File: config.mk
export PLATFORM = asap7
export DESIGN_NAME = sdram_init_seq_flat
export DESIGN_NICKNAME = d
export VERILOG_FILES = /design/src/rtl/sdram_init_seq_pkg.sv /design/src/rtl/sdram_init_seq_if.sv /design/src/rtl/sdram_init_seq_timer.sv /design/src/rtl/sdram_init_seq.sv /design/src/flat_wrapper.sv
export SDC_FILE = /design/constraint.sdc
export NUM_CORES = 1
export LEC_CHECK = 0
export BUFFER_PORTS_ARGS = -buffer_cell BUFx4_ASAP7_75t_R
export CAP_MARGIN = 20
export CORE_MARGIN = 1
export CORE_UTILIZATION = 52
export CORNER = TC
export CTS_CLUSTER_SIZE = 10
export DETAILED_ROUTE_END_ITERATION = 7
export PLACE_DENSITY_LB_ADDON = 0.2
export SYNTH_ARGS = -nofsm -noshare
export SYNTH_HDL_FRONTEND = slang
export SYNTH_SLANG_ARGS = --single-unit
export TNS_END_PERCENT = 10
File: constraint.sdc
# times in ps, capacitances in fF
create_clock -name Clk -period 410 [get_ports Clk]
set_input_delay 0 -clock Clk [delete_from_list [all_inputs] [get_ports Clk]]
set_output_delay 0 -clock Clk [all_outputs]
set_load 1 [all_outputs]
File: src/rtl/sdram_init_seq_pkg.sv
// Shared definitions for the SDRAM init sequencer: command and state encodings,
// mode-word bit positions and elaboration-time timing helpers.
// SDRAM_EMRS_EN adds the extended mode-register state SDINITEMRS.
package sdram_init_seq_pkg;

    // SDRAM commands as {CS_n, RAS_n, CAS_n, WE_n}
    localparam logic [3:0] NOPC       = 4'b0111;
    localparam logic [3:0] PRECHAGE   = 4'b0010;
    localparam logic [3:0] AUTOREF    = 4'b0001;
    localparam logic [3:0] MODEREGSET = 4'b0000;

    typedef enum logic [2:0] {
        SDINITSTABLE = 3'd0,
        SDINITPRECH  = 3'd1,
        SDINITAPREF  = 3'd2,
        SDINITMRS    = 3'd3,
        SDINITIDLE   = 3'd4
`ifdef SDRAM_EMRS_EN
        ,
        SDINITEMRS   = 3'd5
`endif
    } init_state_e;

    // Mode-register word bit positions
    localparam int MODE_BL_LSB = 0;
    localparam int MODE_BT_BIT = 3;
    localparam int MODE_CL_LSB = 4;
    localparam int MODE_WB_BIT = 9;
    // A10 selects all banks on PRECHARGE
    localparam int ADDR_AP_BIT = 10;
    // Bank select for the extended mode register
    localparam logic [1:0] EMRS_BA = 2'b10;

    // ceil(ns * MHz / 1000), never less than one cycle
    function automatic int ns_to_cycles(input int ns, input int mhz);
        int c;
        c = (ns * mhz + 999) / 1000;
        return (c < 1) ? 1 : c;
    endfunction

    function automatic int max2(input int a, input int b);
        return (a > b) ? a : b;
    endfunction

    // Low ten bits of the mode-register word
    function automatic logic [9:0] mode_word(input logic       wb,
                                             input logic [2:0] cl,
                                             input logic       bt,
                                             input logic [2:0] bl);
        logic [9:0] mw;
        mw                     = '0;
        mw[MODE_WB_BIT]        = wb;
        mw[MODE_CL_LSB +: 3]   = cl;
        mw[MODE_BT_BIT]        = bt;
        mw[MODE_BL_LSB +: 3]   = bl;
        return mw;
    endfunction

endpackage

File: src/rtl/sdram_init_seq_if.sv
// SDRAM command bus plus init handshake shared between the init sequencer
// (master) and the refresh/access arbiter side (slave).
interface sdram_init_seq_if #(
    parameter int ROW_W = 13,
    parameter int BA_W  = 2
) ();
    logic             ReInit;
    logic             SdramCke;
    logic [3:0]       SdramCmd;
    logic [ROW_W-1:0] SdramAddr;
    logic [BA_W-1:0]  SdramBa;
    logic             InitBusy;
    logic             InitDone;

    modport master (
        input  ReInit,
        output SdramCke, SdramCmd, SdramAddr, SdramBa, InitBusy, InitDone
    );

    modport slave (
        output ReInit,
        input  SdramCke, SdramCmd, SdramAddr, SdramBa, InitBusy, InitDone
    );
endinterface

File: src/rtl/sdram_init_seq_timer.sv
// Loadable down-counter shared by every wait phase of the init sequence.
// done is high whenever the count has reached zero; the count then holds.
module sdram_init_timer #(
    parameter int CNT_W = 16
) (
    input  logic             Clk,
    input  logic             Rest,
    input  logic             load,
    input  logic [CNT_W-1:0] load_val,
    output logic             done
);
    logic [CNT_W-1:0] cnt_q, cnt_d;

    // Next count: load wins, otherwise count down to zero and stop
    always_comb begin
        cnt_d = cnt_q;
        if (load) begin
            cnt_d = load_val;
        end else if (cnt_q != '0) begin
            cnt_d = cnt_q - 1'b1;
        end
    end

    // Count register
    always_ff @(posedge Clk or negedge Rest) begin
        if (!Rest) begin
            cnt_q <= '0;
        end else begin
            cnt_q <= cnt_d;
        end
    end

    assign done = (cnt_q == '0);
endmodule

File: src/rtl/sdram_init_seq.sv
// SDRAM power-up / re-initialisation sequencer.
// POWERUP wait -> PRECHARGE all -> REF_NUM x AUTOREF -> MODEREGSET -> DONE.
// Each command is registered for one cycle; the timer is loaded with N-1 on
// the command edge so the next command lands exactly N cycles later.
// Define SDRAM_EMRS_EN to add an extended mode-register write after MRS.
module sdram_init_seq
    import sdram_init_seq_pkg::*;
#(
    parameter int         SDRAM_MHZ    = 100,
    parameter int         T_POWERUP_US = 200,
    parameter int         T_RP_NS      = 20,
    parameter int         T_RFC_NS     = 70,
    parameter int         T_MRD_CYC    = 2,
    parameter int         REF_NUM      = 8,
    parameter int         ROW_W        = 13,
    parameter int         BA_W         = 2,
    parameter int         CAS_LAT      = 3,
    parameter logic [2:0] BURST_LEN    = 3'b000,
    parameter logic       BURST_TYPE   = 1'b0,
    parameter logic       WRITE_BURST  = 1'b0
`ifdef SDRAM_EMRS_EN
    ,
    parameter logic [ROW_W-1:0] EMRS_VALUE = '0
`endif
) (
    input logic               Clk,
    input logic               Rest,
    sdram_init_seq_if.master  bus
);
    localparam int N_PU    = T_POWERUP_US * SDRAM_MHZ;
    localparam int N_RP    = ns_to_cycles(T_RP_NS, SDRAM_MHZ);
    localparam int N_RFC   = ns_to_cycles(T_RFC_NS, SDRAM_MHZ);
    localparam int N_MRD   = T_MRD_CYC;
    localparam int MAX_CNT = max2(max2(N_PU, N_RP), max2(N_RFC, N_MRD));
    localparam int CNT_W   = $clog2(MAX_CNT) + 1;

    // POWERUP spends one cycle raising CKE and one cycle moving to PRECH,
    // so its timer load is N_PU-3 to put PRECHARGE on cycle N_PU.
    localparam int PU_LOAD = (N_PU >= 3) ? N_PU - 3 : 0;

    localparam logic [CNT_W-1:0] PU_LOAD_C  = CNT_W'(PU_LOAD);
    localparam logic [CNT_W-1:0] RP_LOAD_C  = CNT_W'(N_RP - 1);
    localparam logic [CNT_W-1:0] RFC_LOAD_C = CNT_W'(N_RFC - 1);
    localparam logic [CNT_W-1:0] MRD_LOAD_C = CNT_W'(N_MRD - 1);

    localparam logic [3:0]       REF_LAST   = 4'(REF_NUM);
    localparam logic [ROW_W-1:0] PRECH_ADDR = ROW_W'(1 << ADDR_AP_BIT);
    localparam logic [ROW_W-1:0] MODE_ADDR  =
        ROW_W'(mode_word(WRITE_BURST, 3'(CAS_LAT), BURST_TYPE, BURST_LEN));

    init_state_e      state_q, state_d;
    logic             cke_q, cke_d;
    logic [3:0]       cmd_q, cmd_d;
    logic [ROW_W-1:0] addr_q, addr_d;
    logic [BA_W-1:0]  ba_q, ba_d;
    logic             busy_q, busy_d;
    logic             done_q, done_d;
    logic [3:0]       ref_q, ref_d;

    logic             tmr_load;
    logic [CNT_W-1:0] tmr_val;
    logic             tmr_done;

    sdram_init_timer #(
        .CNT_W (CNT_W)
    ) u_timer (
        .Clk      (Clk),
        .Rest     (Rest),
        .load     (tmr_load),
        .load_val (tmr_val),
        .done     (tmr_done)
    );

    // Next state, next command and timer control; NOP/zero bus unless a command fires
    always_comb begin
        state_d  = state_q;
        cke_d    = cke_q;
        cmd_d    = NOPC;
        addr_d   = '0;
        ba_d     = '0;
        busy_d   = busy_q;
        done_d   = done_q;
        ref_d    = ref_q;
        tmr_load = 1'b0;
        tmr_val  = '0;

        case (state_q)
            SDINITSTABLE: begin
                if (!cke_q) begin
                    cke_d    = 1'b1;
                    tmr_load = 1'b1;
                    tmr_val  = PU_LOAD_C;
                end else if (tmr_done) begin
                    state_d = SDINITPRECH;
                end
            end
            SDINITPRECH: begin
                if (tmr_done) begin
                    cmd_d    = PRECHAGE;
                    addr_d   = PRECH_ADDR;
                    tmr_load = 1'b1;
                    tmr_val  = RP_LOAD_C;
                    state_d  = SDINITAPREF;
                end
            end
            SDINITAPREF: begin
                if (tmr_done) begin
                    cmd_d    = AUTOREF;
                    ref_d    = ref_q + 4'd1;
                    tmr_load = 1'b1;
                    tmr_val  = RFC_LOAD_C;
                    if (ref_d == REF_LAST) begin
                        state_d = SDINITMRS;
                    end
                end
            end
            SDINITMRS: begin
                if (tmr_done) begin
                    cmd_d    = MODEREGSET;
                    addr_d   = MODE_ADDR;
                    tmr_load = 1'b1;
                    tmr_val  = MRD_LOAD_C;
`ifdef SDRAM_EMRS_EN
                    state_d  = SDINITEMRS;
`else
                    state_d  = SDINITIDLE;
`endif
                end
            end
`ifdef SDRAM_EMRS_EN
            SDINITEMRS: begin
                if (tmr_done) begin
                    cmd_d    = MODEREGSET;
                    ba_d     = BA_W'(EMRS_BA);
                    addr_d   = EMRS_VALUE;
                    tmr_load = 1'b1;
                    tmr_val  = MRD_LOAD_C;
                    state_d  = SDINITIDLE;
                end
            end
`endif
            SDINITIDLE: begin
                // The last MRD wait runs here before InitDone rises;
                // ReInit is only honoured once InitDone is high.
                if (done_q) begin
                    if (bus.ReInit) begin
                        done_d   = 1'b0;
                        busy_d   = 1'b1;
                        ref_d    = '0;
                        tmr_load = 1'b1;
                        tmr_val  = '0;
                        state_d  = SDINITPRECH;
                    end
                end else if (tmr_done) begin
                    done_d = 1'b1;
                    busy_d = 1'b0;
                end
            end
            default: begin
                // Corrupted state: fall back to the reset condition
                state_d  = SDINITSTABLE;
                cke_d    = 1'b0;
                busy_d   = 1'b1;
                done_d   = 1'b0;
                ref_d    = '0;
                tmr_load = 1'b1;
                tmr_val  = '0;
            end
        endcase
    end

    // State and registered SDRAM outputs
    always_ff @(posedge Clk or negedge Rest) begin
        if (!Rest) begin
            state_q <= SDINITSTABLE;
            cke_q   <= 1'b0;
            cmd_q   <= NOPC;
            addr_q  <= '0;
            ba_q    <= '0;
            busy_q  <= 1'b1;
            done_q  <= 1'b0;
            ref_q   <= '0;
        end else begin
            state_q <= state_d;
            cke_q   <= cke_d;
            cmd_q   <= cmd_d;
            addr_q  <= addr_d;
            ba_q    <= ba_d;
            busy_q  <= busy_d;
            done_q  <= done_d;
            ref_q   <= ref_d;
        end
    end

    assign bus.SdramCke  = cke_q;
    assign bus.SdramCmd  = cmd_q;
    assign bus.SdramAddr = addr_q;
    assign bus.SdramBa   = ba_q;
    assign bus.InitBusy  = busy_q;
    assign bus.InitDone  = done_q;
endmodule
File: src/flat_wrapper.sv
// flat-port wrapper written by rule: the top's interface ports become plain ports
module sdram_init_seq_flat import sdram_init_seq_pkg::*;
#(
    parameter int         SDRAM_MHZ    = 100,
    parameter int         T_POWERUP_US = 200,
    parameter int         T_RP_NS      = 20,
    parameter int         T_RFC_NS     = 70,
    parameter int         T_MRD_CYC    = 2,
    parameter int         REF_NUM      = 8,
    parameter int         ROW_W        = 13,
    parameter int         BA_W         = 2,
    parameter int         CAS_LAT      = 3,
    parameter logic [2:0] BURST_LEN    = 3'b000,
    parameter logic       BURST_TYPE   = 1'b0,
    parameter logic       WRITE_BURST  = 1'b0

)
  (Clk, Rest, bus_ReInit, bus_SdramCke, bus_SdramCmd, bus_SdramAddr, bus_SdramBa, bus_InitBusy, bus_InitDone);
  sdram_init_seq_if #(.ROW_W(ROW_W), .BA_W(BA_W)) bus_i ();
  input logic Clk;
  input logic Rest;
  input wire logic [$bits(bus_i.ReInit)-1:0] bus_ReInit;
  output wire logic [$bits(bus_i.SdramCke)-1:0] bus_SdramCke;
  output wire logic [$bits(bus_i.SdramCmd)-1:0] bus_SdramCmd;
  output wire logic [$bits(bus_i.SdramAddr)-1:0] bus_SdramAddr;
  output wire logic [$bits(bus_i.SdramBa)-1:0] bus_SdramBa;
  output wire logic [$bits(bus_i.InitBusy)-1:0] bus_InitBusy;
  output wire logic [$bits(bus_i.InitDone)-1:0] bus_InitDone;
  assign bus_i.ReInit = bus_ReInit;
  assign bus_SdramCke = bus_i.SdramCke;
  assign bus_SdramCmd = bus_i.SdramCmd;
  assign bus_SdramAddr = bus_i.SdramAddr;
  assign bus_SdramBa = bus_i.SdramBa;
  assign bus_InitBusy = bus_i.InitBusy;
  assign bus_InitDone = bus_i.InitDone;
  sdram_init_seq #(.SDRAM_MHZ(SDRAM_MHZ), .T_POWERUP_US(T_POWERUP_US), .T_RP_NS(T_RP_NS), .T_RFC_NS(T_RFC_NS), .T_MRD_CYC(T_MRD_CYC), .REF_NUM(REF_NUM), .ROW_W(ROW_W), .BA_W(BA_W), .CAS_LAT(CAS_LAT), .BURST_LEN(BURST_LEN), .BURST_TYPE(BURST_TYPE), .WRITE_BURST(WRITE_BURST)) u_core (.Clk(Clk), .Rest(Rest), .bus(bus_i));
endmodule
# Word level (Yosys, flattened, before mapping)

Cells that the tools add are included.

Register bits: 43
Output and inout port bits: 22
Logic and storage cells: 78

Add/subtract/negate cells: 2
Eq/ne operators: 15
Muxes and demuxes: 39
Bitwise operators: 2
Reductions and logical operators: 12

Operators with widths:

| operator                                               | count |
|---|---|
| one-hot mux 16 bit (3 select lines)                    | 1 |
| 2-to-1 mux 3 bit                                       | 12 |
| 2-to-1 mux 16 bit                                      | 2 |
| one-hot mux 13 bit (2 select lines)                    | 1 |
| one-hot mux 4 bit (3 select lines)                     | 2 |
| zero test 16 bit                                       | 1 |
| nonzero test 16 bit                                    | 1 |
| subtractor 16 x 1 -> 16 bit (second input constant)    | 1 |
| 2-to-1 mux 15 bit                                      | 1 |
| one-hot mux 3 bit (5 select lines)                     | 1 |
| inequality test 2 x 1 -> 1 bit (second input constant) | 7 |
| 2-to-1 mux 4 bit                                       | 3 |
| 2-to-1 mux 11 bit                                      | 1 |
| 2-to-1 mux 1 bit                                       | 10 |
| AND reduction 8 bit                                    | 1 |
| OR reduction 4 bit                                     | 2 |
| == test 3 x 2 -> 1 bit (second input constant)         | 2 |
| 2-to-1 mux 6 bit                                       | 1 |
| one-hot mux 1 bit (2 select lines)                     | 3 |
| OR reduction 3 bit                                     | 2 |
| adder 4 x 1 -> 4 bit (second input constant)           | 1 |
| == test 4 bit (second input constant)                  | 1 |
| AND reduction 4 bit                                    | 1 |
| == test 3 x 1 -> 1 bit (second input constant)         | 1 |
| 10 further kinds                                       | 11 |

# Longest topological paths before layout

Gate-level depths: netlist (run 1).

Depth after elaboration: 5
Mapped depth: 7
Mapped depth without buffers: 5

# Hierarchy

From an unflattened synthesis (run 1), not the netlist that was laid out.

Cells, all modules: 175
Area, all modules: 26.346 um^2

Modules (own cells, without submodules):

| module           | instances | cells an instance | area an instance (um^2) | sequential area each (um^2) |
|---|---|---|---|---|
| sdram_init_timer | 1         | 80                | 13.836                  | 6.065 |
| sdram_init_seq   | 1         | 95                | 12.510                  | 5.686 |

# Worst setup path before layout (run 1)

Ideal clock, no wire load.

Path kind: register -> register
Start point: register u_core.u_timer.cnt_q[0]
End point: register u_core.u_timer.cnt_q[4]
Data arrival time: 276.5 ps
Required time: 391.2 ps
Path slack: 114.7 ps
Cell stages (with the launch flop): 8
Buffers on the path: 2
Clock period less this slack: 295.3 ps
Cell sequence: DFFASRHQNx1 > AND4x2 > AND4x1 > BUFx6f > AOI22x1 > BUFx6f > NAND2x2 > OA21x2

Word-level cells in the longest chain between the ends: 4

Ends and longest elaborated chain:

| element                                                             | line                       | RTL |
|---|---|---|
| from (decl)                                                         | sdram_init_seq_timer.sv:12 | `logic [CNT_W-1:0] cnt_q, cnt_d;` |
| from (signal assigned)                                              | sdram_init_seq_timer.sv:29 | `cnt_q <= cnt_d;` |
| branches (longest 4 deep; another with subtractor 16 x 1 -> 16 bit) | n/a                        |  |

Several ways; the timed one is not identified. The select of a mux whose other input is x is not followed.
A chain may end at the register's enable or synchronous reset.

# Worst setup path after layout (run 1)

Start point: register u_core.u_timer.cnt_q[0]
End point: register u_core.ref_q[2]

Word-level cells in the longest chain between the ends: 3

Ends and longest elaborated chain:

| element                                         | line                       | RTL |
|---|---|---|
| zero test 16 bit                                | sdram_init_seq_timer.sv:33 | `assign done = (cnt_q == '0);` |
| inequality test 2 x 1 -> 1 bit (no source line) | n/a                        |  |
| AND reduction 4 bit (no source line)            | n/a                        |  |
| to (signal assigned)                            | sdram_init_seq.sv:191      | `ref_q <= ref_d;` |
| to (decl)                                       | sdram_init_seq.sv:58       | `logic [3:0] ref_q, ref_d;` |

No other way between the ends.

==> impl_metrics.csv, run 1 <==
group,metric,value,unit
floorplan,fp.dieW,9.04,um
floorplan,ios,25,
route,drtIter0Drc,16,
cts,cts-root-buf,"BUFx2",
route,wl_m4,38,um
synth,ys_seq_elements,31,
cells_and_area,fin_util,63.2,%
placement,place_congestion,0.527,
route,num_vias,1694,
synth,synth_comb_area_leader,"simple AND/OR/NAND/NOR gates",
timing,rsz0062_at_grt,"no",
global_routing,grt_pass1_vias,1575,
floorplan,die-area,81.7,um2
floorplan,rows,25,
synth,synth_top_cell_by_area,"DFFASRHQNx1",
pwr,intPower,216,uW
pwr,seqPwrFrac,44.3,%
timing,hold_violations,0,
pwr,pwr_density_cell,11500,nW/um2
worst_setup_path,start_kind,"flop",
pwr,ir_worst_vdd,2800,uV
worst_setup_path,critPathCaptureType,"flop",
route,ant_nets,0,
cells_and_area,layout-drive-gt1-share,28.5,%
cts,h-tree-depth,2,
placement,portBuffers,11,
cells_and_area,num_antenna_cells,0,
synth,avgSynthCellArea,0.143,um2
route,m2_length,159,um
route,avgViaCountPerCell,6.09,
cts,postCtsHoldBufs,3,
timing,totalNegativeSetupSlack,0,ps
route,wire_per_inst,1.58,um
pwr,power_switching,127,uW
cts,worstSkewPairLatency,52,ps
synth,synth_warnings,1,
placement,dp_hpwl,332,um
cells_and_area,seq_area,11.8,um2
cts,clkTransAtPathRegs,33,ps
timing,slew_headroom,55.9,%
cts,cts_buffers,5,
cells_and_area,final_area,29.7,um2
synth,yosysTopAreaCellShare,45.6,%
synth,syn_inst,180,
pwr,leakage,0.0203,uW
flow_run,drv_cap,0,
cells_and_area,fillers,251,
route,wirelength,439,um
cells_and_area,multi_input_area,11.7,um2
cts,tritoncts,"built",
cells_and_area,finalNetCount,230,
timing,setup_viol,0,
global_routing,grt_first_pass_wirelength,709,um
synth,synth-compound-area-share,15.8,%
pwr,sw_frac_of_total,37.1,%
global_routing,grtUsageTotal,7.06,%
synth,synth_xor_area_share,5.60,%
timing,final.period_utilization,79.2,%
synth,synth_fa_ha_area_share,0.509,%
placement,place_area,28.9,um2
cells_and_area,layout_common_cells,"31 x DFFASRHQNx1, 31 x TIEHIx1, 18 x INVx1",
floorplan,initial_core_util,54.8,%
route,drt_pass1_iterations,3,
cts,cts-resized-gates,0,
route,drc,0,
cells_and_area,layout-area-overhead-vs-synth,15.3,%
timing,maxSlewViolCount,0,
cts,postCtsSetupBuffers,0,
timing,skew,5.49,ps
floorplan,die_h,9.04,um
worst_setup_path,arrival,364,ps
synth,ys_types,31,
pwr,p_comb_share,41.5,%
timing,fin_crit,325,ps
global_routing,grt_max_degree,32,
worst_setup_path,path_max_fanout,18,
timing,worst_pin_slew,141,ps
route,highest_layer,"M5",
synth,synth-simple-area-share,23.4,%
route,wl_m3,225,um
worst_setup_path,path_class,"reg -> reg",
floorplan,core_area,47.0,um2
synth,syn_area,25.8,um2
run_status,status,"complete, no violations",
cts,clk_path_buf_depth,2,
cts,cts_sinks,31,
hold_path,worstHoldPathType,"in -> async",
worst_setup_path,critPathRequiredTime,449,ps
synth,synth.area.top_cells,"DFFASRHQNx1 46%, XNOR2x2 5.6%, BUFx2 4.5%",
timing,fmax,3.08,GHz
global_routing,grt-ovfl-total,0,
synth,ys_seq_area_share,45.6,%
pwr,p_clk_share,14.2,%
==> critical path, stage by stage (launching register included) <==
cell,delay (ps)
DFFASRHQNx1,84
AND4x2,56
AND4x1,41
AOI22x1,52
NOR2x1,43
AO32x1,33
==> power groups by stage <==
stage          Combinational, uW  Clock [uW]  Sequential [uW]
2_1_floorplan                131           0              149
3_3_place_gp                 140           0              153
3_5_place_dp                 141           0              154
4_1_cts                      142        49.7              151
5_1_grt                      148        52.4              154
6_report                     142        48.8              152
==> per-stage QoR <==
stage / instances / hold WS [ps] / total power, uW / setup WS (ps)
after floorplan: 222 / -26.7 / 280 / 115
after global placement: 267 / 17.4 / 292 / 96.0
after detailed placement: 267 / 17.9 / 295 / 87.9
after CTS: 278 / 4.02 / 343 / 86.3
after global routing: 278 / 1.97 / 354 / 77.4
final: 278 / 2.89 / 343 / 85.3
==> cells in the mapped netlist (all sizes together) <==
cell,n
OAI22,2
OA22,2
AND4,10
AND3,13
DFFASRHQN,31
TIELO,1
OR3,4
AND2,13
INV,18
AO21,13
AND5,4
TIEHI,1
AOI21,4
AO221,1
AO32,1
OAI21,1
OA21,11
NAND3,1
MAJ,1
NAND2,9
NOR2,7
BUF,18
AOI22,1
OR2,1
AO211,1
XNOR2,9
OR4,2
==> state kept, by name (all words and copies together), names as in the netlist <==
register / count
u_core.u_timer.cnt_q: 16
u_core.bus.InitBusy: 1
u_core.bus.SdramAddr: 2
u_core.state_q: 3
u_core.bus.InitDone: 1
u_core.bus.SdramCmd: 3
u_core.bus.SdramCke: 1
u_core.ref_q: 4
==> kinds of logic after synthesis <==
kind of cell / count (synthesis)
simple gates: 64
flops: 31
xor+xnor: 9
compound gates: 37
buf+inv: 36
other cells: 2
fa+ha+maj: 1
==> path summary, 6_finish.rpt <==
| path | start | end | slack, ps | depth (start not counted) |
|---|---|---|---|---|
| worst max-delay path | u_core.u_timer.cnt_q[0]$_DFFE_PN0P_ | u_core.ref_q[2]$_DFFE_PN0P_ | 85 | 5 |
| worst min register to register | u_core.ref_q[3]$_DFFE_PN0P_ | u_core.ref_q[3]$_DFFE_PN0P_ | 62 | 1 |
| worst max register to register | u_core.u_timer.cnt_q[0]$_DFFE_PN0P_ | u_core.ref_q[2]$_DFFE_PN0P_ | 85 | 5 |
| worst min-delay path | Rest | u_core.state_q[1]$_DFFE_PN0P_ | 3 | 3 |
| max in group asynchronous | Rest | u_core.bus.InitBusy$_DFFE_PN1P_ | 335 | 3 |
| min in group Clk | bus_ReInit | u_core.state_q[2]$_DFFE_PN0P_ | 5 | 4 |
==> final cells by class <==
type,count,share of cell area (%)
repair buffers,16,5.10
inverters,18,2.65
clock buffers,5,1.23
clock inverters,3,0.785
flip-flops and latches,31,39.5
multi-input cells,111,39.3
tie cells,44,6.47
well taps,50,4.90
==> routing by layer <==
layer | vias to the layer above | GRT usage, %
M1 | 653 | -
M2 | 925 | 15.1
M3 | 95 | 14.5
M4 | 21 | 2.55
M5 | 0 | 2.29
M6 | 0 | 0
M7 | - | 0
No activity file was read; power rests on OpenSTA's default activity.
==> inputs of run 2 (changes only) <==
clock period = 260 ps   (was 410 ps; I/O delays follow)
==> impl_metrics.csv, run 2 (synthesized netlist as in run 1, its figures left out) <==
group,metric,value,unit
run_status,status,"finished, violations left",
run_status,violations,"negative setup slack",
cells_and_area,num_antenna_cells,0,
route,wire_per_inst,1.50,um
cts,worstSkewPairLatency,50,ps
timing,worst_pin_slew,141,ps
global_routing,grt_pass1_vias,1785,
floorplan,ios,25,
route,drtIter0Drc,14,
floorplan,fp.dieW,9.04,um
pwr,power,628,uW
floorplan,initial_core_util,54.8,%
route,drt_pass1_iterations,4,
cells_and_area,layout.cells.non_filler,309,
cells_and_area,layout_common_cells,"31 x BUFx3, 31 x DFFASRHQNx1, 31 x TIEHIx1",
timing,skew,4.22,ps
global_routing,grt_first_pass_wirelength,787,um
floorplan,rows,25,
pwr,leakage,0.0261,uW
placement,dp_hpwl,362,um
timing,hold_violations,0,
cts,cts_sinks,31,
cts,cts-root-buf,"BUFx2",
timing,maxSlewViolCount,0,
placement,placed_cells,293,
worst_setup_path,path_max_fanout,9,
cts,cts_buffers,5,
floorplan,die-area,81.7,um2
cts,clkTransAtPathRegs,28,ps
cts,clk_path_buf_depth,2,
timing,fin_crit,266,ps
pwr,ir_worst_vdd,4010,uV
cells_and_area,layout-drive-gt1-share,37.5,%
cells_and_area,finalNetCount,262,
route,wirelength,465,um
timing,final.period_utilization,102,%
global_routing,grt_max_degree,32,
worst_setup_path,start_kind,"flop",
global_routing,grt-ovfl-total,0,
hold_path,worstHoldPathType,"in -> async",
floorplan,die_h,9.04,um
cts,tritoncts,"built",
timing,fin_ws,-5.88,ps
timing,slew_headroom,56.0,%
cts,h-tree-depth,2,
route,drc,0,
cells_and_area,top_regs,"u_core.u_timer.cnt_q (16), u_core.ref_q (4)",
route,num_vias,1841,
route,ant_nets,0,
route,avgViaCountPerCell,5.96,
timing,totalNegativeSetupSlack,-36.0,ps
placement,portBuffers,11,
timing,rsz0062_at_grt,"yes",
worst_setup_path,critPathCaptureType,"flop",
cells_and_area,largest_reg_flops,16,
cells_and_area,regMostFlops,"u_core.u_timer.cnt_q",
flow_run,drv_cap,0,
cells_and_area,layout-area-overhead-vs-synth,27.5,%
timing,setup_viol,10,
placement,place_ws,-6.71,ps
cells_and_area,fillers,248,
worst_setup_path,path_class,"reg -> reg",
worst_setup_path,critPathRequiredTime,293,ps
pwr,pwr_density_cell,19100,nW/um2
timing,fmax,3.76,GHz
floorplan,core_area,47.0,um2
placement,place_congestion,0.527,
global_routing,grtUsageTotal,7.89,%
worst_setup_path,arrival,299,ps
==> run 2: cell types whose count changed in the layout (fill, tap and decap cells not counted), sizes merged <==
cell  change
BUF      +34
INV       -3
==> run 2: routing by layer <==
layer	wire length, um	global-route usage, %
M7	0	0
M6	0	0
M5	17	3.05
M4	34	2.60
M3	257	17.4
M2	155	15.2
==> run 2: final timing paths <==
check,start,end,slack (ps),cells past startpoint
hold / removal,Rest,u_core.u_timer.cnt_q[0]$_DFFE_PN0P_,7,3
min in group Clk,bus_ReInit,u_core.state_q[2]$_DFFE_PN0P_,8,4
setup / recovery,u_core.u_timer.cnt_q[7]$_DFFE_PN0P_,u_core.u_timer.cnt_q[4]$_DFFE_PN0P_,-6,6
setup reg to reg,u_core.u_timer.cnt_q[7]$_DFFE_PN0P_,u_core.u_timer.cnt_q[4]$_DFFE_PN0P_,-6,6
hold reg to reg,u_core.ref_q[0]$_DFFE_PN0P_,u_core.ref_q[0]$_DFFE_PN0P_,62,1
max in group asynchronous,Rest,u_core.bus.SdramCmd[0]$_DFF_PN1_,183,3
==> run 2: per-stage QoR <==
stage                     hold WS (ps)  util (%)  instance area [um2]
after floorplan                  -26.7         -                 27.6
after global placement            17.6      66.6                 31.3
after detailed placement          18.3      66.6                 31.3
after CTS                         6.52      69.9                 32.9
after global routing              3.76      69.9                 32.9
final                             6.71      69.9                 32.9
==> run 2: repair_timing <==
action | CTS | global route
hold endpoints to repair | 32 | 0
endpoints found under the setup margin | 14 | 21
pin swaps | 1 | 2
resized for setup | 1 | 0
hold buffers | 3 | 0
setup buffers | 6 | 0
==> run 2: worst max-delay path, cell delays in order, from the launching register on <==
cell and delay [ps]:
DFFASRHQNx1 71, AND4x1 43, AND4x1 40, AOI22x1 23
BUFx6f 30, NAND2x2 17, OA21x2 24
==> run 2: area by class of cell <==
| cell class | instances | area, um2 | share of cell area (%) |
|---|---|---|---|
| Tap cell | 50 | 1.46 | 4.44 |
| Multi-Input combinational cell | 111 | 11.7 | 35.6 |
| Clock buffer | 7 | 0.744 | 2.26 |
| Sequential cell | 31 | 11.8 | 35.8 |
| Inverter | 18 | 0.787 | 2.40 |
| Timing Repair Buffer | 48 | 4.49 | 13.7 |
| Tie cell | 44 | 1.92 | 5.86 |
==> run 2: power breakdown <==
group | switching [uW] | leakage (uW) | internal [uW]
logic | 128 | 0.0200 | 187
clock network | 44.8 | 0.000887 | 48.4
registers | 37.3 | 0.00524 | 182
==> inputs of run 3 (changes only) <==
clock period = 280 ps   (was 260 ps; I/O delays follow)
==> impl_metrics.csv, run 3 (synthesized netlist as in run 1, its figures left out) <==
group,metric,value,unit
floorplan,core_area,47.0,um2
cells_and_area,fin_util,67.3,%
cells_and_area,num_antenna_cells,0,
worst_setup_path,reg2regPathDepth,6,
pwr,pwr_density_cell,17600,nW/um2
worst_setup_path,arrival,305,ps
worst_setup_path,crit_end,"u_core.u_timer.cnt_q[4]$_DFFE_PN0P_",
cts,clk_path_buf_depth,2,
worst_setup_path,critPathRequiredTime,314,ps
worst_setup_path,startpoint,"u_core.u_timer.cnt_q[6]$_DFFE_PN0P_",
worst_setup_path,reg2reg_slack,8,ps
timing,hold_violations,0,
floorplan,fp.dieW,9.04,um
cells_and_area,finalNetCount,249,
worst_setup_path,start_kind,"flop",
timing,totalNegativeSetupSlack,0,ps
cells_and_area,layout_common_cells,"31 x DFFASRHQNx1, 31 x TIEHIx1, 20 x BUFx3",
floorplan,die_h,9.04,um
cts,h-tree-depth,2,
cells_and_area,largest_reg_flops,16,
worst_setup_path,rr_endpoint,"u_core.u_timer.cnt_q[4]$_DFFE_PN0P_",
cts,worstSkewPairLatency,50,ps
floorplan,die-area,81.7,um2
placement,portBuffers,11,
cells_and_area,regMostFlops,"u_core.u_timer.cnt_q",
timing,rsz0062_at_grt,"no",
flow_run,drv_cap,0,
global_routing,grt_max_degree,32,
pwr,ir_worst_vdd,3530,uV
cells_and_area,seq_area,11.8,um2
timing,final.period_utilization,97.0,%
timing,worst_pin_slew,138,ps
timing,setup_viol,0,
worst_setup_path,path_max_fanout,14,
route,drtIter0Drc,22,
worst_setup_path,path_class,"reg -> reg",
placement,placed_cells,284,
cells_and_area,layout.cells.non_filler,297,
cts,cts_sinks,31,
cells_and_area,top_regs,"u_core.u_timer.cnt_q (16), u_core.ref_q (4)",
route,drt_pass1_iterations,3,
floorplan,initial_core_util,54.8,%
worst_setup_path,regToRegStartpoint,"u_core.u_timer.cnt_q[6]$_DFFE_PN0P_",
global_routing,grt_pass1_vias,1687,
floorplan,ios,25,
global_routing,grt-ovfl-total,0,
cts,cts_buffers,5,
cells_and_area,layout-drive-gt1-share,34.0,%
cells_and_area,layout-area-overhead-vs-synth,22.7,%
hold_path,worstHoldPathType,"in -> async",
placement,place_congestion,0.521,
route,wirelength,446,um
cells_and_area,fillers,246,
run_status,status,"complete, no violations",
global_routing,grt_first_pass_wirelength,750,um
worst_setup_path,slowest_delay,72,ps
global_routing,grtUsageTotal,7.40,%
timing,whs,6.81,ps
pwr,leakage,0.0236,uW
timing,fin_crit,272,ps
pwr,power,558,uW
worst_setup_path,path_common_cell,"AND4x1",
route,avgViaCountPerCell,5.94,
timing,skew,4.00,ps
route,drc,0,
cts,clkTransAtPathRegs,28,ps
placement,dp_hpwl,344,um
worst_setup_path,slowest_stage,"DFFASRHQNx1",
route,num_vias,1764,
worst_setup_path,critPathCaptureType,"flop",
cts,cts-root-buf,"BUFx2",
worst_setup_path,path_cells,"AND4x1, AND4x1, AOI22x1, BUFx6f, NAND2x2, OA21x2",
cts,tritoncts,"built",
route,wire_per_inst,1.50,um
route,ant_nets,0,
cells_and_area,multi_input_area,11.7,um2
floorplan,rows,25,
timing,maxSlewViolCount,0,
timing,fmax,3.68,GHz
timing,slew_headroom,57.0,%
[run 3: cell count changes in the layout (fill, tap and decap cells not counted)]
cell / delta
AND4x1: +1
BUFx2: +1
BUFx6f: -2
BUFx10: -1
BUFx3: -11
BUFx8: +1
AND4x2: -1
[run 3: metrics by stage]
stage	setup slack, ps	area (um2)
2_1_floorplan	-12.8	27.6
3_3_place_gp	12.9	30.5
3_5_place_dp	10.2	30.5
4_1_cts	4.03	31.5
5_1_grt	1.78	31.6
6_report	8.34	31.6
[run 3: final cells by class]
cell class                      instances  area share, %
Multi-Input combinational cell        111           37.0
Clock buffer                            8           2.49
Tie cell                               44           6.08
Inverter                               18           2.49
Sequential cell                        31           37.1
Timing Repair Buffer                   35           10.2
Tap cell                               50           4.61
[run 3: routing by layer]
layer	routed length, um	vias up	GRT usage, %
M7	0	-	0
M6	0	0	0
M5	18	0	2.45
M4	39	23	2.50
M3	243	88	16.6
M2	146	962	14.2
M1	-	691	-
[run 3: timing repair]
item | in CTS | in global routing
hold endpoints to repair | 32 | 0
setup buffers | 0 | 2
endpoints found under the setup margin | 0 | 7
gates resized for setup | 0 | 0
hold buffers | 3 | 0
[run 3: how the worst min path moves through the flow]
stage | to | from | cells after the start | slack [ps]
floorplan | u_core.bus.InitBusy$_DFFE_PN1P_ | Rest | 0 | -27
global placement | u_core.u_timer.cnt_q[4]$_DFFE_PN0P_ | Rest | 1 | 18
detailed placement | u_core.u_timer.cnt_q[9]$_DFFE_PN0P_ | Rest | 1 | 18
CTS | u_core.state_q[2]$_DFFE_PN0P_ | bus_ReInit | 4 | 7
global route | u_core.state_q[2]$_DFFE_PN0P_ | bus_ReInit | 4 | 6
finish | u_core.u_timer.cnt_q[9]$_DFFE_PN0P_ | Rest | 3 | 7
[run 3: where the power goes]
| group | switching [uW] | internal, uW |
|---|---|---|
| logic | 112 | 155 |
| clock network | 42.8 | 45.4 |
| registers | 34.3 | 169 |
| total | 189 | 369 |
[run 3: worst max-delay path: cells and delay by family (launching register included)]
kind / cells / cell delay [ps]
buffers and inverters: 1 / 32
DFF: 1 / 72
and+or+nand+nor: 3 / 102
AOI/OAI and AO/OA: 2 / 48
